This run uses the ASAP7 PDK with modified .lib files. The gates' delay, capacitance and power values were changed, so the results differ from those of the original ASAP7. The other PDK files (.lef, .gds, wire RC) are unchanged.

**src/rtl/pong_input_cond.sv**
```systemverilog
// Input conditioner for the pong game logic: synchronises and debounces four active-low buttons.
// Optional macro CPU_PLAYER2_EN replaces player 2's outputs with a ball-tracking FSM.
module pong_input_cond #(
    parameter int DEBOUNCE_CYCLES  = 250_000,
    parameter int CNT_W            = 18,
    parameter int CPU_REACT_CYCLES = 1_000_000,
    parameter int CPU_DEADBAND     = 8,
    parameter int SQ_WIDTH         = 16,
    parameter int PDL_HEIGHT       = 96
) (
    input  logic       clk_0,
    input  logic       rst,
    input  logic       btn_up_p1_n,
    input  logic       btn_dn_p1_n,
    input  logic       btn_up_p2_n,
    input  logic       btn_dn_p2_n,
    input  logic [9:0] sq_ypos,
    input  logic [9:0] pdl2_ypos,
    output logic       up_p1,
    output logic       down_p1,
    output logic       up_p2,
    output logic       down_p2,
    output logic       any_press
);

    localparam logic [CNT_W-1:0] CNT_LAST = CNT_W'(DEBOUNCE_CYCLES - 1);

    // Bit order everywhere: {dn_p2, up_p2, dn_p1, up_p1}
    logic [3:0]       raw_n;
    logic [3:0]       sync_a;
    logic [3:0]       sync_b;
    logic [3:0]       stable;
    logic [3:0]       stable_q;
    logic [CNT_W-1:0] cnt [4];

    assign raw_n = {btn_dn_p2_n, btn_up_p2_n, btn_dn_p1_n, btn_up_p1_n};

    always_ff @(posedge clk_0 or posedge rst) begin
        if (rst) begin
            sync_a <= '1;
            sync_b <= '1;
        end else begin
            sync_a <= raw_n;
            sync_b <= sync_a;
        end
    end

    // A level is accepted only after DEBOUNCE_CYCLES consecutive disagreeing samples
    always_ff @(posedge clk_0 or posedge rst) begin
        if (rst) begin
            stable <= '1;
            for (int i = 0; i < 4; i++) begin
                cnt[i] <= '0;
            end
        end else begin
            for (int i = 0; i < 4; i++) begin
                if (sync_b[i] != stable[i]) begin
                    if (cnt[i] == CNT_LAST) begin
                        stable[i] <= sync_b[i];
                        cnt[i]    <= '0;
                    end else begin
                        cnt[i] <= cnt[i] + CNT_W'(1);
                    end
                end else begin
                    cnt[i] <= '0;
                end
            end
        end
    end

    always_ff @(posedge clk_0 or posedge rst) begin
        if (rst) begin
            stable_q  <= '1;
            any_press <= 1'b0;
        end else begin
            stable_q  <= stable;
            any_press <= |(stable_q & ~stable);
        end
    end

    assign up_p1   = stable_q[0];
    assign down_p1 = stable_q[1];

`ifdef CPU_PLAYER2_EN
    localparam logic [1:0] CPU_HOLD = 2'd0;
    localparam logic [1:0] CPU_UP   = 2'd1;
    localparam logic [1:0] CPU_DOWN = 2'd2;
    localparam int REACT_W = (CPU_REACT_CYCLES > 1) ? $clog2(CPU_REACT_CYCLES) : 1;
    localparam logic [REACT_W-1:0] REACT_LAST = REACT_W'(CPU_REACT_CYCLES - 1);

    logic [REACT_W-1:0] react_cnt;
    logic [1:0]         cpu_state;
    logic [1:0]         cpu_next;
    logic [10:0]        ball_c;
    logic [10:0]        pdl_c;

    assign ball_c = {1'b0, sq_ypos} + 11'(SQ_WIDTH / 2);
    assign pdl_c  = {1'b0, pdl2_ypos} + 11'(PDL_HEIGHT / 2);

    always_comb begin
        cpu_next = CPU_HOLD;
        if (ball_c + 11'(CPU_DEADBAND) < pdl_c) begin
            cpu_next = CPU_UP;
        end else if (ball_c > pdl_c + 11'(CPU_DEADBAND)) begin
            cpu_next = CPU_DOWN;
        end
    end

    // The CPU only reconsiders its move once per reaction interval
    always_ff @(posedge clk_0 or posedge rst) begin
        if (rst) begin
            react_cnt <= '0;
            cpu_state <= CPU_HOLD;
        end else if (react_cnt == REACT_LAST) begin
            react_cnt <= '0;
            cpu_state <= cpu_next;
        end else begin
            react_cnt <= react_cnt + REACT_W'(1);
        end
    end

    assign up_p2   = (cpu_state != CPU_UP);
    assign down_p2 = (cpu_state != CPU_DOWN);
`else
    localparam int unused_cpu_params = CPU_REACT_CYCLES + CPU_DEADBAND + SQ_WIDTH + PDL_HEIGHT;
    logic unused_cpu_inputs;

    assign unused_cpu_inputs = &{1'b0, sq_ypos, pdl2_ypos};
    assign up_p2   = stable_q[2];
    assign down_p2 = stable_q[3];
`endif

endmodule

```
**config.mk**
```make
export PLATFORM = asap7
export DESIGN_NAME = pong_input_cond
export DESIGN_NICKNAME = d
export VERILOG_FILES = /design/src/rtl/pong_input_cond.sv
export SDC_FILE = /design/constraint.sdc
export NUM_CORES = 1
export LEC_CHECK = 0
export BC_NLDM_LIB_FILES = /design/modified/asap7sc7p5t_AO_RVT_FF_nldm_211120.lib /design/modified/asap7sc7p5t_INVBUF_RVT_FF_nldm_220122.lib /design/modified/asap7sc7p5t_OA_RVT_FF_nldm_211120.lib /design/modified/asap7sc7p5t_SIMPLE_RVT_FF_nldm_211120.lib /design/modified/asap7sc7p5t_SEQ_RVT_FF_nldm_220123.lib
export BUFFER_PORTS_ARGS = -buffer_cell BUFx2_ASAP7_75t_R
export CORE_ASPECT_RATIO = 0.9
export CORE_UTILIZATION = 50
export CORNER = BC
export DETAILED_ROUTE_END_ITERATION = 6
export GPL_TIMING_DRIVEN = 0
export HOLD_SLACK_MARGIN = 12.0
export PLACE_DENSITY = 0.75
export REMOVE_ABC_BUFFERS = 1
export SLEW_MARGIN = 10
export SYNTH_ARGS = -nofsm -noshare
export SYNTH_HDL_FRONTEND = slang
export SYNTH_SLANG_ARGS = --single-unit
```
**constraint.sdc**
```tcl
# times in ps, capacitances in fF
create_clock -name clk_0 -period 270 [get_ports clk_0]
set_clock_uncertainty 15 [all_clocks]
set_input_delay 40.5 -clock clk_0 [delete_from_list [all_inputs] [get_ports clk_0]]
set_output_delay 40.5 -clock clk_0 [all_outputs]
set_load 2 [all_outputs]
```
**asap7_excerpts/config.mk**
```make
# Some lines of asap7/config.mk
# A value set with ?= is a default, which the design's own settings replace.
export DONT_USE_CELLS          = *x1p*_ASAP7* *xp*_ASAP7*
export DONT_USE_CELLS          += SDF* ICG*
export MIN_ROUTING_LAYER       ?= M2
export MIN_CLK_ROUTING_LAYER   ?= M4
export MAX_ROUTING_LAYER       ?= M7
```
**asap7_excerpts/tech.lef**
```lef
# Some lines of asap7/lef/asap7_tech_1x_201209.lef
LAYER M1
  TYPE ROUTING ;
  DIRECTION VERTICAL ;
  PITCH 0.036 ;
  WIDTH 0.018 ;
END M1
LAYER M2
  TYPE ROUTING ;
  DIRECTION HORIZONTAL ;
  WIDTH 0.018 ;
  PITCH 0.045 0.036 ;
END M2
LAYER M3
  TYPE ROUTING ;
  DIRECTION VERTICAL ;
  PITCH 0.036 ;
  WIDTH 0.018 ;
END M3
LAYER M4
  TYPE ROUTING ;
  DIRECTION HORIZONTAL ;
  PITCH 0.048 ;
  WIDTH 0.024 ;
END M4
LAYER M5
  TYPE ROUTING ;
  DIRECTION VERTICAL ;
  PITCH 0.048 ;
  WIDTH 0.024 ;
END M5
LAYER M6
  TYPE ROUTING ;
  DIRECTION HORIZONTAL ;
  PITCH 0.064 ;
  WIDTH 0.032 ;
END M6
LAYER M7
  TYPE ROUTING ;
  DIRECTION VERTICAL ;
  PITCH 0.064 ;
  WIDTH 0.032 ;
  TYPE ROUTING ;
  DIRECTION VERTICAL ;
END M7
# Some lines of asap7/lef/asap7sc7p5t_28_R_1x_220121a.lef
SITE asap7sc7p5t
  CLASS CORE ;
  SIZE 0.054 BY 0.270 ;
END asap7sc7p5t
```
**asap7_excerpts/setRC.tcl**
```tcl
# Some lines of asap7/setRC.tcl
# Resistance in kohm and capacitance in fF, per um of wire. Final timing uses extracted values instead.
set_layer_rc -layer M2 -resistance 4.62311E-02 -capacitance 1.84542E-01
set_layer_rc -layer M3 -resistance 3.63251E-02 -capacitance 1.53955E-01
set_layer_rc -layer M4 -resistance 2.03083E-02 -capacitance 1.89434E-01
set_layer_rc -layer M5 -resistance 1.93005E-02 -capacitance 1.71593E-01
set_layer_rc -layer M6 -resistance 1.18619E-02 -capacitance 1.76146E-01
set_layer_rc -layer M7 -resistance 1.25311E-02 -capacitance 1.47030E-01
set_wire_rc -signal -resistance 3.23151E-02 -capacitance 1.73323E-01
set_wire_rc -clock -resistance 5.13971E-02 -capacitance 1.44549E-01
```
**asap7_excerpts/modified/cells.lib**
```liberty
/* modified .lib: these are not the original PDK's values */
/* An excerpt, not the whole library; the values are the modified ones that the flow read. Cells:
   for some kinds of gate, the type with the most total area after synthesis (run 1). It also covers
   part of the worst setup path after layout (run 1). Some of that path's arcs have their delay
   table, with only the index points near the path's slews and loads. Further tables are examples,
   with their first few index points only. Units and nominal conditions, the same in each file, are
   given once. Everything else is left out. */
/* /design/modified/asap7sc7p5t_AO_RVT_FF_nldm_211120.lib (modified) */
library (asap7sc7p5t_AO_RVT_FF_nldm_211120) {
  delay_model : table_lookup;
  capacitive_load_unit (1,ff);
  leakage_power_unit : "1pW";
  time_unit : "1ps";
  voltage_unit : "1V";
  nom_voltage : 0.77;
  lu_table_template (delay_template_7x7_x1) {
    variable_1 : input_net_transition;
    variable_2 : total_output_net_capacitance;
  }
  cell (AO31x2_ASAP7_75t_R) {
    area : 0.23328;
    leakage_power () {
      value : 273.545;
    }
    pin (Y) {
      direction : output;
      function : "(A1 * A2 * A3) + (B)";
      max_capacitance : 92.16;
      timing () {
        related_pin : "A1";
        timing_sense : positive_unate;
        timing_type : combinational;
        cell_rise (delay_template_7x7_x1) {
          index_1 ("5, 10, 20");
          index_2 ("1.44, 2.88");
          values ( \
            "13.0598, 15.2297", \
            "14.2472, 16.4175", \
            "16.3564, 18.5286" \
          );
        }
      }
    }
    pin (A1) {
      direction : input;
      capacitance : 1.44683;
    }
    pin (A2) {
      direction : input;
      capacitance : 1.35447;
    }
    pin (A3) {
      direction : input;
      capacitance : 1.34269;
    }
    pin (B) {
      direction : input;
      capacitance : 1.16529;
    }
  }
}
/* /design/modified/asap7sc7p5t_INVBUF_RVT_FF_nldm_220122.lib (modified) */
library (asap7sc7p5t_INVBUF_RVT_FF_nldm_211120) {
  lu_table_template (delay_template_7x7_x1) {
    variable_1 : input_net_transition;
    variable_2 : total_output_net_capacitance;
  }
  cell (BUFx2_ASAP7_75t_R) {
    area : 0.0729;
    leakage_power () {
      value : 222.665;
    }
    pin (Y) {
      direction : output;
      function : "A";
      max_capacitance : 92.16;
      timing () {
        related_pin : "A";
        timing_sense : positive_unate;
        timing_type : combinational;
        cell_rise (delay_template_7x7_x1) {
          index_1 ("5, 10, 20");
          index_2 ("1.44, 2.88");
          values ( \
            "13.4747, 15.9031", \
            "15.0938, 17.516", \
            "17.9631, 20.3702" \
          );
        }
      }
    }
    pin (A) {
      direction : input;
      capacitance : 0.732843;
    }
  }
  cell (INVx1_ASAP7_75t_R) {
    area : 0.04374;
    leakage_power () {
      value : 56.7522;
    }
    pin (Y) {
      direction : output;
      function : "!A";
      max_capacitance : 46.08;
      timing () {
        related_pin : "A";
        timing_sense : negative_unate;
        timing_type : combinational;
        cell_rise (delay_template_7x7_x1) {
          index_1 ("5, 10, 20");
          index_2 ("0.72, 1.44");
          values ( \
            "5.19954, 7.1766", \
            "6.6792, 8.86013", \
            "8.7732, 11.6701" \
          );
        }
      }
    }
    pin (A) {
      direction : input;
      capacitance : 0.704227;
    }
  }
}
/* /design/modified/asap7sc7p5t_OA_RVT_FF_nldm_211120.lib (modified) */
library (asap7sc7p5t_OA_RVT_FF_nldm_211120) {
  lu_table_template (delay_template_7x7_x1) {
    variable_1 : input_net_transition;
    variable_2 : total_output_net_capacitance;
  }
  cell (OAI21x1_ASAP7_75t_R) {
    area : 0.11664;
    leakage_power () {
      value : 145.604;
    }
    pin (Y) {
      direction : output;
      function : "(!A1 * !A2) + (!B)";
      max_capacitance : 46.08;
      timing () {
        related_pin : "A1";
        timing_sense : negative_unate;
        timing_type : combinational;
        cell_rise (delay_template_7x7_x1) {
          index_1 ("40, 80");
          index_2 ("0.72, 1.44");
          values ( \
            "12.4983, 15.0166", \
            "16.5193, 19.7754" \
          );
        }
      }
    }
    pin (A1) {
      direction : input;
      capacitance : 1.63576;
    }
    pin (A2) {
      direction : input;
      capacitance : 1.42417;
    }
    pin (B) {
      direction : input;
      capacitance : 1.82013;
    }
  }
}
/* /design/modified/asap7sc7p5t_SIMPLE_RVT_FF_nldm_211120.lib (modified) */
library (asap7sc7p5t_SIMPLE_RVT_FF_nldm_250407) {
  lu_table_template (delay_template_7x7) {
    variable_1 : input_net_transition;
    variable_2 : total_output_net_capacitance;
  }
  power_lut_template (power_template_7x7) {
    variable_1 : input_transition_time;
    variable_2 : total_output_net_capacitance;
  }
  cell (AND3x1_ASAP7_75t_R) {
    area : 0.08748;
    cell_leakage_power : 137.992;
    leakage_power () {
      value : 137.992;
    }
    pin (Y) {
      direction : output;
      function : "(A * B * C)";
      max_capacitance : 46.08;
      internal_power () {
        related_pin : "C";
        rise_power (power_template_7x7) {
          index_1 ("5, 10");
          index_2 ("0.72, 1.44, 2.88");
          values ( \
            "0.619234, 0.63605, 0.656342", \
            "0.600974, 0.617609, 0.637965" \
          );
        }
      }
    }
    pin (A) {
      direction : input;
      capacitance : 0.672922;
    }
    pin (B) {
      direction : input;
      capacitance : 0.63082;
    }
    pin (C) {
      direction : input;
      capacitance : 0.66478;
    }
  }
  cell (AND4x2_ASAP7_75t_R) {
    area : 0.11664;
    pin (Y) {
      direction : output;
      function : "(A * B * C * D)";
      max_capacitance : 92.16;
      timing () {
        related_pin : "D";
        timing_sense : positive_unate;
        timing_type : combinational;
        cell_rise (delay_template_7x7) {
          index_1 ("10, 20");
          index_2 ("1.44, 2.88");
          values ( \
            "26.1079, 29.2827", \
            "27.124, 30.295" \
          );
        }
      }
    }
    pin (A) {
      direction : input;
      capacitance : 0.676553;
    }
    pin (B) {
      direction : input;
      capacitance : 0.632051;
    }
    pin (C) {
      direction : input;
      capacitance : 0.629708;
    }
    pin (D) {
      direction : input;
      capacitance : 0.647971;
    }
  }
  cell (NAND2x1_ASAP7_75t_R) {
    area : 0.08748;
    cell_leakage_power : 92.0087;
    leakage_power () {
      value : 92.0087;
    }
    pin (Y) {
      direction : output;
      function : "(!A) + (!B)";
      max_capacitance : 46.08;
      timing () {
        related_pin : "A";
        timing_sense : negative_unate;
        timing_type : combinational;
        cell_rise (delay_template_7x7) {
          index_1 ("5, 10, 20");
          index_2 ("0.72, 1.44");
          values ( \
            "8.76308, 11.0256", \
            "10.6152, 12.8913", \
            "13.8926, 16.6007" \
          );
        }
      }
      internal_power () {
        related_pin : "B";
        rise_power (power_template_7x7) {
          index_1 ("5, 10");
          index_2 ("0.72, 1.44");
          values ( \
            "0.279711, 0.305815", \
            "0.255113, 0.277761" \
          );
        }
      }
    }
    pin (A) {
      direction : input;
      capacitance : 1.26241;
    }
    pin (B) {
      direction : input;
      capacitance : 1.26424;
    }
  }
  cell (NOR3x1_ASAP7_75t_R) {
    area : 0.16038;
    cell_leakage_power : 61.5781;
    leakage_power () {
      value : 61.5781;
    }
    pin (Y) {
      direction : output;
      function : "(!A * !B * !C)";
      max_capacitance : 46.08;
      timing () {
        related_pin : "A";
        timing_sense : negative_unate;
        timing_type : combinational;
        cell_rise (delay_template_7x7) {
          index_1 ("5, 10, 20");
          index_2 ("0.72, 1.44");
          values ( \
            "4.91183, 6.42306", \
            "5.90941, 7.44089", \
            "7.16976, 9.18577" \
          );
        }
      }
    }
    pin (A) {
      direction : input;
      capacitance : 1.36347;
    }
    pin (B) {
      direction : input;
      capacitance : 1.32667;
    }
    pin (C) {
      direction : input;
      capacitance : 1.28934;
    }
  }
  cell (OR3x1_ASAP7_75t_R) {
    area : 0.08748;
    cell_leakage_power : 179.833;
    leakage_power () {
      value : 179.833;
    }
    pin (Y) {
      direction : output;
      function : "(A) + (B) + (C)";
      max_capacitance : 46.08;
      timing () {
        related_pin : "C";
        timing_sense : positive_unate;
        timing_type : combinational;
        cell_fall (delay_template_7x7) {
          index_1 ("20, 40");
          index_2 ("5.76, 11.52");
          values ( \
            "27.407, 37.6733", \
            "29.5541, 39.8596" \
          );
        }
      }
    }
    pin (A) {
      direction : input;
      capacitance : 0.810582;
    }
    pin (B) {
      direction : input;
      capacitance : 0.760352;
    }
    pin (C) {
      direction : input;
      capacitance : 0.801372;
    }
  }
  cell (OR5x1_ASAP7_75t_R) {
    area : 0.11664;
    pin (Y) {
      direction : output;
      function : "(A) + (B) + (C) + (D) + (E)";
      max_capacitance : 46.08;
      timing () {
        related_pin : "A";
        timing_sense : positive_unate;
        timing_type : combinational;
        cell_fall (delay_template_7x7) {
          index_1 ("10, 20, 40, 80");
          index_2 ("5.76, 11.52");
          values ( \
            "31.9933, 43.0429", \
            "33.8638, 44.9023", \
            "37.6644, 48.7478", \
            "43.3601, 54.6528" \
          );
        }
      }
    }
    pin (A) {
      direction : input;
      capacitance : 0.703502;
    }
    pin (B) {
      direction : input;
      capacitance : 0.647873;
    }
    pin (C) {
      direction : input;
      capacitance : 0.645388;
    }
    pin (D) {
      direction : input;
      capacitance : 0.645891;
    }
    pin (E) {
      direction : input;
      capacitance : 0.696445;
    }
  }
  cell (TIEHIx1_ASAP7_75t_R) {
    area : 0.04374;
    cell_leakage_power : 1.98915;
    leakage_power () {
      value : 1.98915;
    }
    pin (H) {
      direction : output;
      function : "1";
    }
  }
  cell (XOR2x2_ASAP7_75t_R) {
    area : 0.16038;
    cell_leakage_power : 318.594;
    leakage_power () {
      value : 318.594;
    }
    pin (Y) {
      direction : output;
      function : "(A * !B) + (!A * B)";
      max_capacitance : 92.16;
      timing () {
        related_pin : "A";
        timing_sense : non_unate;
        timing_type : combinational;
        cell_rise (delay_template_7x7) {
          index_1 ("5, 10");
          index_2 ("1.44, 2.88");
          values ( \
            "18.3073, 20.3562", \
            "19.4702, 21.5224" \
          );
        }
      }
    }
    pin (A) {
      direction : input;
      capacitance : 1.00578;
    }
    pin (B) {
      direction : input;
      capacitance : 1.09256;
    }
  }
}
/* /design/modified/asap7sc7p5t_SEQ_RVT_FF_nldm_220123.lib (modified) */
library (asap7sc7p5t_SEQ_RVT_FF_nldm_220123) {
  lu_table_template (delay_template_7x7) {
    variable_1 : input_net_transition;
    variable_2 : total_output_net_capacitance;
  }
  power_lut_template (passive_power_template_7x1) {
    variable_1 : input_transition_time;
  }
  cell (DFFASRHQNx1_ASAP7_75t_R) {
    area : 0.37908;
    leakage_power () {
      value : 341.301;
    }
    pin (QN) {
      direction : output;
      function : "IQN";
      max_capacitance : 46.08;
      timing () {
        related_pin : "CLK";
        timing_sense : non_unate;
        timing_type : rising_edge;
        cell_fall (delay_template_7x7) {
          index_1 ("5, 10, 20, 40");
          index_2 ("5.76, 11.52");
          values ( \
            "50.187, 64.0139", \
            "51.5532, 65.3795", \
            "54.0497, 67.8736", \
            "57.7391, 71.5715" \
          );
        }
      }
    }
    pin (CLK) {
      direction : input;
      capacitance : 0.472963;
      internal_power () {
        when : "(!D * !RESETN * !SETN * !QN)";
        rise_power (passive_power_template_7x1) {
          index_1 ("5, 10, 20");
          values ( \
            "0.34788, 0.342846, 0.337971" \
          );
        }
      }
    }
    pin (D) {
      direction : input;
      capacitance : 0.586023;
    }
    pin (RESETN) {
      direction : input;
      capacitance : 0.754734;
    }
    pin (SETN) {
      direction : input;
      capacitance : 1.09459;
    }
    ff (IQN,IQNN) {
      clear : "!SETN";
      clocked_on : "CLK";
      next_state : "!D";
      preset : "!RESETN";
    }
  }
}
```
The following results are with the modified .lib, not the original.
# Cells and area after synthesis (run 1), for the excerpt's cell types

Instances and area:

| library cell                  | number | total area (sq um) |
|---|---|---|
| DFFASRHQNx1                   | 89     | 33.738 |
| AND3x1                        | 35     | 3.062 |
| NAND2x1                       | 35     | 3.062 |
| OR3x1                         | 31     | 2.712 |
| INVx1                         | 53     | 2.318 |
| AO31x2                        | 8      | 1.866 |
| OAI21x1                       | 16     | 1.866 |
| XOR2x2                        | 11     | 1.764 |
| OR5x1                         | 11     | 1.283 |
| NOR3x1                        | 7      | 1.123 |
| BUFx2                         | 8      | 0.583 |
| AND4x2                        | 3      | 0.350 |
| TIEHIx1                       | 1      | 0.044 |
| types not in the excerpt (20) | 119    | 12.918 |
| total                         | 427    | 66.689 |

# Cell delays on the worst setup path of the routed design (run 1)

With extracted wires. A load is pins plus wire; the timer also models wire resistance, so a delay can differ from the table's value at that load.

Path kind: register -> register
Clock arrival at the launching flip-flop: 52.5 ps

Arc by arc:

| library cell | pins      | edge in and out | wire delay to the input (ps) | input transition (ps) | output load (fF) | cell delay (ps) | arrival at the output (ps) |
|---|---|---|---|---|---|---|---|
| DFFASRHQNx1  | CLK to QN | rise to fall    | 0.0                          | 17.8                  | 6.10             | 53.8            | 106.3 |
| OR5x1        | A to Y    | fall to fall    | 1.1                          | 39.2                  | 7.88             | 41.3            | 148.7 |
| OR3x1        | C to Y    | fall to fall    | 0.6                          | 36.9                  | 9.68             | 35.4            | 184.8 |
| OAI21x1      | A1 to Y   | fall to rise    | 1.3                          | 42.0                  | 0.91             | 13.3            | 199.4 |
| AND4x2       | D to Y    | rise to rise    | 0.1                          | 15.4                  | 0.71             | 25.0            | 224.5 |

Data arrival time: 224.6 ps
Required time: 297.5 ps
Setup slack: 72.9 ps

The following results are with the modified .lib, not the original.
==> key figures, run 1 <==
Worst setup path
  • CP max FO: 8
  • Critical path class: reg -> reg
  • Critical Path Sink Type: register
  • Type of element launching the critical path: register
  • Required @ worst endpoint: 297 ps
  • Arr. time, crit path: 225 ps

Drt
  • Vias: roughly 4.3k
  • Pre-antenna DRT Iters: 3
  • Wire per inst: 1.669 um
  • Routed WL: approximately 1.1 mm
  • DR vias/cell: approximately 6.9
  • DRC: 0
  • Post-DRT Antenna Nets: 0
  • First-iteration detailed-routing DRC count: 63

Clocking
  • Root Buffer: BUFx4
  • CTS resizes: 0
  • Latest clock arrival within the worst-skew pair: 54 ps
  • Reg clk slew, reported paths: 19 ps
  • Num CTS Buffers: 9
  • H-tree depth: 3
  • Clock tree buffer depth: 2
  • CTS tree: done
  • Clk sink count: 89

Timing
  • Setup violations, final: 0
  • Worst setup margin: about 73 ps
  • Slew margin rel.: between 60% and 70%
  • Final hold violation count: 0
  • Part of the cycle the worst path needs: 72.99%
  • RSZ-0062 raised after global routing: no
  • Fmax achieved: slightly above 5000 MHz
  • Actual slew at the worst max-slew pin: between 100 and 150 ps
  • Slew Viols, Final: 0
  • Post-layout min period: 197.1 ps

Logic synthesis
  • Top post-synthesis cells by area: DFFASRHQNx1, AND3x1, NAND2x1
  • Adder-cell share of the synthesized area: 0%
  • Compound-Gate Fraction of Synth Area: 12.26%
  • #FFs+latches synth: 89
  • Largest family of logic cells by synthesized area: simple AND/OR/NAND/NOR gates
  • Synthesized cell area: 66.69 sq um
  • Yosys warns: 1
  • Register area share after synthesis: 50.59%
  • Dominant cell type by area after synthesis: DFFASRHQNx1
  • Synthesized instance count: 427
  • Simple-gate share of the synthesized area: 28.09%
  • Yosys cell types: 33
  • Mean Syn Cell Area: ~0.16 sq um
  • Yosys top cell area share: 50.59%
  • XOR/XNOR Fraction of Synth Area: 3.848%

Floorplan
  • Die Y: between 10 and 15 um
  • Initial core utilization: 51.05%
  • Die width: 14.17 um
  • Row cnt: 40
  • Core Box Area: 130.6 sq um
  • Die area: 183.6 sq um
  • I/O pins: 31

Power and ir drop
  • Comb pwr share: 9.5%
  • Flop pwr share: 48.1%
  • Cell Pwr Density: 8716 mW/mm^2
  • Sw frac: 31.13%
  • Power share of the clock group: 42.3%
  • Internal power: about 0.46 mW
  • Sw Pwr: slightly above 0.2 mW
  • Total chip power: 0.6631 mW
  • Lkg Pwr: 63.92 nW
  • Maximum vdd ir drop: 2.559 mV

Finish
  • FF/Latch Area: 33.74 sq um
  • Antenna diodes: 0
  • Layout area overhead: 14.08%
  • Final Util: 58.24%
  • Share of cells above drive strength 1: a little under a quarter
  • Design Area, Final: 76.08 sq um
  • Multi-input gate area in the final layout: 29.48 sq um
  • Fillers: about 670
  • Fin nets: 572

Outcome
  • Status: complete, no violations

Placement
  • Post-Place Setup Slack: between 70 and 80 ps
  • Placed cell area: 73.15 sq um
  • PortBufs: 10
  • Routability cong.: 0.5224
  • DP HPWL: 738 um

GRT
  • Total grt overflow: 0
  • Total GRT Usage: between 7 and 8%
  • Vias in the first global route: 4093
  • Pin count of the biggest net entering global routing: 35
  • First-pass GRT wire length: 1.842 mm

Min path
  • Hold Crit Class: reg -> reg

Run
  • Max_cap viols: 0
[path summary, 6_finish.rpt]
path | slack (ps) | to | start | depth (start not counted)
worst max-delay path | 73 | cnt[50] | cnt[36] | 4
worst min-delay path | 12 | sync_b[1] | sync_a[1] | 1
worst max register to register | 73 | cnt[50] | cnt[36] | 4
worst min register to register | 12 | sync_b[1] | sync_a[1] | 1
max in group asynchronous | 120 | sync_b[1] | rst | 6
min in group asynchronous | 23 | cnt[51] | rst | 4
[timing repair]
action,4_1_cts,5_1_grt
setup buffers,0,0
endpoints found under the hold margin,36,0
hold buffers,20,0
[critical path: stages (launching register included)]
cell and delay [ps]:
DFFASRHQNx1 54, OR5x1 41, OR3x1 35, OAI21x1 13, AND4x2 25
[kinds of logic (layout without fill, tap and decap cells)]
family	after synthesis	after routing
other	1	89
xor gates and xnor gates	16	16
AOI/OAI and AO/OA	60	60
and+or+nand+nor	196	196
DFF	89	89
buffers and inverters	65	101
[through the flow]
stage	hold slack, ps	TNS [ps]	cells
final	11.52	0	631
after global routing	12.95	0	631
after CTS	12.38	0	631
after detailed placement	13.48	0	595
after global placement	13.42	-1640	593
after floorplan	12.90	-297.0	503
[layer usage]
layer / wire length (um) / vias up / GRT usage, % / share of wire (%)
M7: 0 / - / 0 / 0
M3: 549 / 192 / 15.92 / 52
M1: - / 1643 / - / -
M2: 401 / 2474 / 17.11 / 38
M5: 20 / 2 / 2.209 / 1.9
M4: 80 / 23 / 2.347 / 7.6
M6: 2 / 0 / 0 / 0.19
[final cells by class]
cell class	count	share of cell area, %
inverter	53	3.066
tie	89	5.117
tap	80	3.066
sequential	89	44.35
clock inverter	4	0.2683
multi-input combinational	272	38.75
timing repair buffer	32	3.718
clock buffer	12	1.667
[Yosys cell counts, drive strengths merged]
master / instances
AND3: 35
NAND2: 35
NOR3: 7
AO221: 1
XNOR2: 5
OR2: 11
OA21: 6
AO22: 1
OR5: 11
TIEHI: 1
AO21: 6
AO31: 8
OAI21: 16
AND2: 16
AND4: 9
XOR2: 11
INV: 53
OA211: 12
OR4: 27
AOI211: 1
AND5: 3
OR3: 32
DFFASRHQN: 89
NOR2: 10
AOI21: 5
BUF: 12
OA31: 4
[state kept, by name, summed over array words and instances (netlist names)]
name	cells
stable	4
any_press	1
sync_b	4
stable_q	4
sync_a	4
cnt	72
[cells in the final DEF, fill, tap and decap left out, drive strengths merged]
cell type,instances
OR3,32
AND5,3
AND4,9
NOR2,10
AO221,1
DFFASRHQN,89
OA31,4
BUF,44
AND3,35
OA211,12
XNOR2,5
NAND2,35
AO22,1
AOI21,5
AOI211,1
AO21,6
OAI21,16
OR4,27
OR2,11
INV,57
TIEHI,89
OA21,6
NOR3,7
AO31,8
OR5,11
XOR2,11
AND2,16
[power by group through the flow]
stage,Sequential (mW),Clock (mW),Combinational [mW]
2_1_floorplan,0.327,0,0.0455
3_3_place_gp,0.328,0,0.0506
3_5_place_dp,0.328,0,0.0559
4_1_cts,0.319,0.284,0.0629
5_1_grt,0.319,0.299,0.0671
6_report,0.319,0.281,0.0633
No activity file was read; power rests on OpenSTA's default activity.
==> run 2, diff against run 1 <==
--- a/config.mk
+++ b/config.mk
@@ -5,6 +5,7 @@
 export SDC_FILE = /design/constraint.sdc
 export NUM_CORES = 1
 export LEC_CHECK = 0
+export ABC_AREA = 1
 export BC_NLDM_LIB_FILES = /design/modified/asap7sc7p5t_AO_RVT_FF_nldm_211120.lib /design/modified/asap7sc7p5t_INVBUF_RVT_FF_nldm_220122.lib /design/modified/asap7sc7p5t_OA_RVT_FF_nldm_211120.lib /design/modified/asap7sc7p5t_SIMPLE_RVT_FF_nldm_211120.lib /design/modified/asap7sc7p5t_SEQ_RVT_FF_nldm_220123.lib
 export BUFFER_PORTS_ARGS = -buffer_cell BUFx2_ASAP7_75t_R
 export CORE_ASPECT_RATIO = 0.9
==> constraint.sdc (replaced) <==
# times in ps, capacitances in fF
create_clock -name clk_0 -period 170 [get_ports clk_0]
set_clock_uncertainty 15 [all_clocks]
set_input_delay 25.5 -clock clk_0 [delete_from_list [all_inputs] [get_ports clk_0]]
set_output_delay 25.5 -clock clk_0 [all_outputs]
set_load 2 [all_outputs]
The following results are with the modified .lib, not the original.
==> run 2 against run 1 <==
Effect of this change: combinational power grew 94%; power grew 62%; global-route usage shrank 0.13 points; register-to-register slack lost 72 ps; largest power group unchanged; highest routed layer is now M5.
==> key figures, run 2 <==
Outcome
  • Status: complete, no violations

Worst setup path
  • Reg2reg setup slack: 1 ps (-72 ps)
  • CP max FO: 8 (unchanged)
  • Peak per-stage delay on the critical path: 41 ps (-13 ps)
  • Critical Path Sink Type: register
  • Top delay family on crit path: simple AND/OR/NAND/NOR gates
  • Critical R2R Capture: cnt[12]
  • Worst Setup SP: cnt[2]
  • Worst R2R Path Depth: 5 (+1)
  • Worst-path cell chain: OR4x2, BUFx6f, NOR3x2, XOR2x2, NOR2x1
  • Slowest CP cell: DFFASRHQNx1
  • Arr. time, crit path: 194 ps (-31 ps)
  • Required @ worst endpoint: 195 ps (-102 ps)
  • Type of element launching the critical path: register
  • CP Buf/Inv Count: 1 (+1)
  • Worst r2r src: cnt[2]
  • Critical path class: reg -> reg

Power and ir drop
  • Sw Pwr: 0.3303 mW (+60%)
  • Sw frac: 30.66% (-0.47 points)
  • Power share of the clock group: 42.6% (+0.3 points)
  • Comb pwr share: 11.5% (+2.0 points)
  • Total chip power: 1.077 mW (+62%)
  • Lkg Pwr: 75.90 nW (+19%)
  • Maximum vdd ir drop: 4.808 mV (+88%)
  • Internal power: 0.7470 mW (+64%)
  • Cell Pwr Density: 12780 mW/mm^2 (+47%)
  • Flop pwr share: 46.0% (-2.1 points)

Logic synthesis
  • Dominant cell type by area after synthesis: DFFASRHQNx1
  • Synth Flop Type: DFFASRHQNx1
  • Synthesized instance count: 487 (+14%)
  • Register area share after synthesis: 48.03% (-2.6 points)
  • Async S/R FF share, synth: 100.0% (unchanged)
  • Yosys cell types: 28 (-15%)
  • Synthesized cell area: 70.25 sq um (+5.3%)
  • Yosys top cell area share: 48.03% (-2.6 points)
  • Yosys warns: 1 (unchanged)
  • Top post-synthesis cells by area: DFFASRHQNx1, NOR2x1, NOR3x1
  • Most frequent cell after synthesis: NOR2x1
  • #FFs+latches synth: 89 (unchanged)
  • Post-synth top cells: NOR2x1, DFFASRHQNx1, INVx1
  • Mean Syn Cell Area: 0.1442 sq um (-7.6%)

GRT
  • Total grt overflow: 0 (unchanged)
  • Total GRT Usage: 7.533% (-0.13 points)
  • Vias in the first global route: 4265 (+4.2%)
  • Pin count of the biggest net entering global routing: 33 (-5.7%)
  • First-pass GRT wire length: 1.931 mm (+4.8%)

Min path
  • Hold Crit Class: reg -> reg
  • Hold Path End: sync_b[3]
  • Min-Delay Path Depth: 1 (unchanged)
  • Hold path start: sync_a[3]

Finish
  • Layout area overhead: 20.03%
  • Commonest non-fill, non-tap cell in the layout: NOR2x1
  • Share of cells above drive strength 1: 23.59% (+0.91 points)
  • Fillers: 723 (+8.6%)
  • Post-Layout Cell Count: 739 (+17%)
  • Antenna diodes: 0 (unchanged)
  • Design Area, Final: 84.32 sq um (+11%)
  • Fin nets: 679 (+19%)
  • Final Util: 61.33% (+3.1 points)
  • Largest register FFs: 72 (unchanged)
  • Reg with most FFs: cnt
  • Most frequent cells in the layout: NOR2x1, DFFASRHQNx1, TIEHIx1

Drt
  • Wire per inst: 1.555 um (-6.8%)
  • First-iteration detailed-routing DRC count: 119 (+89%)
  • DRC: 0 (unchanged)
  • Post-DRT Antenna Nets: 0 (unchanged)
  • DR vias/cell: 6.344 (-7.6%)
  • Pre-antenna DRT Iters: 4 (+1)
  • Vias: 4688 (+8.2%)
  • Routed WL: 1.149 mm (+9.1%)

Floorplan
  • Die Y: 13.25 um (+2.2%)
  • Row cnt: 41 (+2.5%)
  • Die area: 192.0 sq um (+4.5%)
  • Core Box Area: 137.5 sq um (+5.2%)
  • Die width: 14.49 um (+2.3%)
  • I/O pins: 31 (unchanged)
  • Initial core utilization: 51.09% (about the same)

Clocking
  • Root Buffer: BUFx4
  • Clk sink count: 89 (unchanged)
  • Latest clock arrival within the worst-skew pair: 53 ps (about the same)
  • CTS tree: done
  • Clock tree buffer depth: 2 (unchanged)
  • Reg clk slew, reported paths: 19 ps (about the same)
  • H-tree depth: 3 (unchanged)
  • Num CTS Buffers: 9 (unchanged)

Placement
  • Placed cell count: 665 (+12%)
  • PortBufs: 10 (unchanged)
  • DP HPWL: 797.2 um (+8.0%)
  • Routability cong.: 0.5377 (+2.9%)
  • Placed cell area: 77.41 sq um (+5.8%)
  • Post-Place Setup Slack: -9.842 ps (-84.72 ps)

Run
  • Max_cap viols: 0 (unchanged)

Timing
  • Post-layout min period: 168.9 ps (-28.20 ps)
  • Slew margin rel.: 73.96% (+7.2 points)
  • Final TNS setup: 0 ps (unchanged)
  • RSZ-0062 raised after global routing: yes
  • Slew Viols, Final: 0 (unchanged)
  • Fmax achieved: 5921 MHz (+17%)
  • Setup violations, final: 0 (unchanged)
  • Min Hold Slack: 12.18 ps (+0.6591 ps)
  • Worst setup margin: 1.119 ps (-71.80 ps)
  • Final hold violation count: 0 (unchanged)
  • Actual slew at the worst max-slew pin: 83.31 ps (-22.94 ps)
  • Part of the cycle the worst path needs: 99.34% (+26 points)
run 2: cell count changes after synthesis, moves of 23 or more:
| cell | previous run | this run |
|---|---|---|
| OR3x1 | 31 | 3 |
| NOR2x1 | 10 | 93 |
| INVx1 | 53 | 80 |
| NOR3x1 | 7 | 30 |
run 2: kinds of logic after synthesis:
group                  Yosys count  synth area share [%]
XOR/XNOR                        18                 4.110
buffers and inverters           92                 6.496
flip-flops                      89                 48.03
AO/OA/AOI/OAI                   57                 8.821
AND/OR/NAND/NOR                230                 32.48
other                            1               0.06227
run 2: worst reg2reg max path, delay by kind of cell (launching register included):
family / cells / stage delay [ps]
flip-flops: 1 / 41
AND/OR/NAND/NOR: 3 / 58
XOR/XNOR: 1 / 18
buffers and inverters: 1 / 25
run 2: cell type report:
type	instances	area (sq um)	share of cell area, %
sequential	89	33.74	40.01
multi-input combinational	305	32.43	38.46
timing repair buffer	71	6.211	7.366
inverter	88	4.155	4.928
tie	89	3.893	4.617
tap	82	2.391	2.836
clock buffer	13	1.385	1.643
clock inverter	2	0.1166	0.1383
run 2: layer usage:
layer	part of all wire, %	up-vias	global-route usage, %	wire (um)
M4	7.2	13	2.431	83
M2	38	2677	17.21	438
M3	53	205	15.78	612
M6	0	0	0	0
M7	0	-	0	0
M1	-	1793	-	-
M5	1.3	0	1.414	15
run 2: power groups by stage:
stage	clock network, mW	registers (mW)	logic (mW)
after floorplan	0	0.512	0.0737
after global placement	0	0.514	0.0824
after detailed placement	0	0.514	0.0907
after CTS	0.467	0.496	0.114
after global routing	0.490	0.495	0.130
final	0.459	0.495	0.123
run 2: what timing repair did:
action                                 in CTS  in global routing
gates resized for setup                     5                  7
hold buffers                               26                  0
cloned                                      0                  0
endpoints found under the hold margin      33                  0
pin swaps                                   6                  7
setup endpoints to repair                  27                 24
setup buffers                              11                 22
run 2: worst max path at each step:
stage	to	slack, ps	cells past startpoint
finish	cnt[12]	1	5
global placement	sync_a[3]	-174	2
global route	cnt[12]	-1	5
floorplan	stable[0]	-104	1
CTS	cnt[61]	0.4	5
detailed placement	cnt[15]	-10	6
==> run 3, diff against run 2 <==
--- a/config.mk
+++ b/config.mk
@@ -14,7 +14,7 @@
 export DETAILED_ROUTE_END_ITERATION = 6
 export GPL_TIMING_DRIVEN = 0
 export HOLD_SLACK_MARGIN = 12.0
-export PLACE_DENSITY = 0.75
+export PLACE_DENSITY = 0.84
 export REMOVE_ABC_BUFFERS = 1
 export SLEW_MARGIN = 10
 export SYNTH_ARGS = -nofsm -noshare
The following results are with the modified .lib, not the original.
==> run 3 against run 2 <==
Effect of this change: maximum frequency grew 0.40%; global-route usage shrank 0.078 points; sequential power is essentially flat; utilization shrank 0.35 points; hold slack lost 0.61 ps; die area is the same; clock power shrank 4.8%; non-clock buffer count shrank 5; via count shrank 3.2%; largest power group unchanged.
==> key figures, run 3 (synthesis gave the netlist of run 2 again) <==
Outcome
  • Status: complete, no violations

Worst setup path
  • Top delay family on crit path: simple AND/OR/NAND/NOR gates
  • Critical path class: reg -> reg
  • Peak per-stage delay on the critical path: 42 ps (about the same)
  • CP Buf/Inv Count: 1 (unchanged)
  • Worst-path cell chain: OR4x2, INVx6, NAND2x2, OAI21x1, NOR3x1
  • Arr. time, crit path: 200 ps (+7 ps)
  • Required @ worst endpoint: 202 ps (+7 ps)
  • Slowest CP cell: DFFASRHQNx1
  • CP max FO: 8 (unchanged)
  • Type of element launching the critical path: register
  • Critical Path Sink Type: register

Drt
  • First-iteration detailed-routing DRC count: 100 (-16%)
  • DR vias/cell: 6.176 (-2.7%)
  • DRC: 0 (unchanged)
  • Vias: 4539 (-3.2%)
  • Pre-antenna DRT Iters: 4 (unchanged)
  • M4 routed WL: 80 um (-3.6%)
  • Routed WL: 1.108 mm (-3.6%)
  • WL M3: 602 um (-1.6%)
  • Wire per inst: 1.507 um (-3.0%)
  • Routed M2 length: 409 um (-6.6%)
  • Post-DRT Antenna Nets: 0 (unchanged)

Timing
  • Slew margin rel.: 79.14% (+5.2 points)
  • RSZ-0062 raised after global routing: yes
  • Actual slew at the worst max-slew pin: 66.76 ps (-16.55 ps)
  • Post-layout min period: 168.2 ps (-0.6781 ps)
  • Slew Viols, Final: 0 (unchanged)
  • Setup violations, final: 0 (unchanged)
  • Final hold violation count: 0 (unchanged)
  • Fmax achieved: 5945 MHz (+0.40%)
  • Part of the cycle the worst path needs: 98.94% (-0.40 points)

Floorplan
  • Die Y: 13.25 um (unchanged)
  • Die width: 14.49 um (unchanged)
  • I/O pins: 31 (unchanged)
  • Core Box Area: 137.5 sq um (unchanged)
  • Die area: 192.0 sq um (unchanged)
  • Row cnt: 41 (unchanged)
  • Initial core utilization: 51.09% (unchanged)

Clocking
  • Clk sink count: 89 (unchanged)
  • Root Buffer: BUFx4
  • Num CTS Buffers: 9 (unchanged)
  • CTS tree: done
  • Reg clk slew, reported paths: 21 ps (+2 ps)
  • Clock tree buffer depth: 2 (unchanged)
  • Latest clock arrival within the worst-skew pair: 54 ps (about the same)
  • H-tree depth: 3 (unchanged)

Finish
  • Post-Layout Cell Count: 735 (-0.54%)
  • Commonest non-fill, non-tap cell in the layout: NOR2x1
  • FF/Latch Area: 33.74 sq um (unchanged)
  • Fin nets: 674 (-0.74%)
  • Largest register FFs: 72 (unchanged)
  • Design Area, Final: 83.84 sq um (-0.57%)
  • Reg with most FFs: cnt
  • Fillers: 658 (-9.0%)
  • Share of cells above drive strength 1: 22.82% (-0.77 points)
  • Most frequent cells in the layout: NOR2x1, DFFASRHQNx1, TIEHIx1
  • Layout area overhead: 19.34%
  • Antenna diodes: 0 (unchanged)
  • Multi-input gate area in the final layout: 32.29 sq um (-0.40%)

Placement
  • Placed cell area: 77.52 sq um (+0.15%)
  • Placed cell count: 665 (unchanged)
  • Routability cong.: 0.5597 (+4.1%)
  • PortBufs: 10 (unchanged)
  • DP HPWL: 789.3 um (-0.99%)

Power and ir drop
  • Lkg Pwr: 74.97 nW (-1.2%)
  • Cell Pwr Density: 12520 mW/mm^2 (-2.0%)
  • Maximum vdd ir drop: 4.817 mV (+0.19%)

GRT
  • Total GRT Usage: 7.456% (-0.078 points)
  • Vias in the first global route: 4500 (+5.5%)
  • Total grt overflow: 0 (unchanged)
  • First-pass GRT wire length: 1.926 mm (-0.26%)
  • Pin count of the biggest net entering global routing: 36 (+9.1%)

Min path
  • Hold Crit Class: reg -> reg

Run
  • Max_cap viols: 0 (unchanged)
run 3: report_power, final:
part / internal, mW / switching [mW] / total [mW] / leakage (nW)
Combinational: 0.0501 / 0.0670 / 0.117 / 56.3
Sequential: 0.485 / 0.0105 / 0.495 / 16.3
Clock: 0.168 / 0.269 / 0.437 / 2.43
Total: 0.703 / 0.346 / 1.05 / 75.0
run 3: repair_timing:
item,CTS,global route
endpoints found under the hold margin,24,0
resized for setup,4,7
setup endpoints to repair,26,23
setup buffers,10,20
pin swaps,4,9
hold buffers,24,0
run 3: final cells by class:
class	instances	share of cell area, %
Inverter	88	4.957
Tap cell	82	2.852
Timing Repair Buffer	66	7.061
Multi-Input combinational cell	305	38.52
Clock inverter	6	0.4870
Tie cell	89	4.643
Sequential cell	89	40.24
Clock buffer	10	1.235
run 3: through the flow:
stage	setup TNS (ps)	hold WS (ps)	util [%]	total power, mW	worst slack, ps
5_1_grt	-3.200	12.53	60.98	1.085	-2.097
2_1_floorplan	-4583	1.625	-	0.5860	-103.6
6_report	0	11.57	60.98	1.049	1.797
4_1_cts	0	12.57	59.47	1.052	0.3999
3_3_place_gp	-9600	13.03	55.82	0.5954	-173.6
3_5_place_dp	-119.5	13.11	56.38	0.6047	-8.479
run 3: final timing paths:
path                            from         to  slack, ps  cells after the start
max in group asynchronous        rst  sync_a[2]         58                      7
max                           cnt[2]    cnt[14]          2                      5
max reg2reg                   cnt[2]    cnt[14]          2                      5
min in group asynchronous        rst    cnt[63]         19                      6
min reg2reg                sync_a[2]  sync_b[2]         12                      1
min                        sync_a[2]  sync_b[2]         12                      1
run 3: metal layers:
layer,share of wire [%],track usage (%)
M7,0,0
M6,0,0
M5,1.4,1.692
M4,7.2,2.616
M3,54,16.14
M2,37,15.91
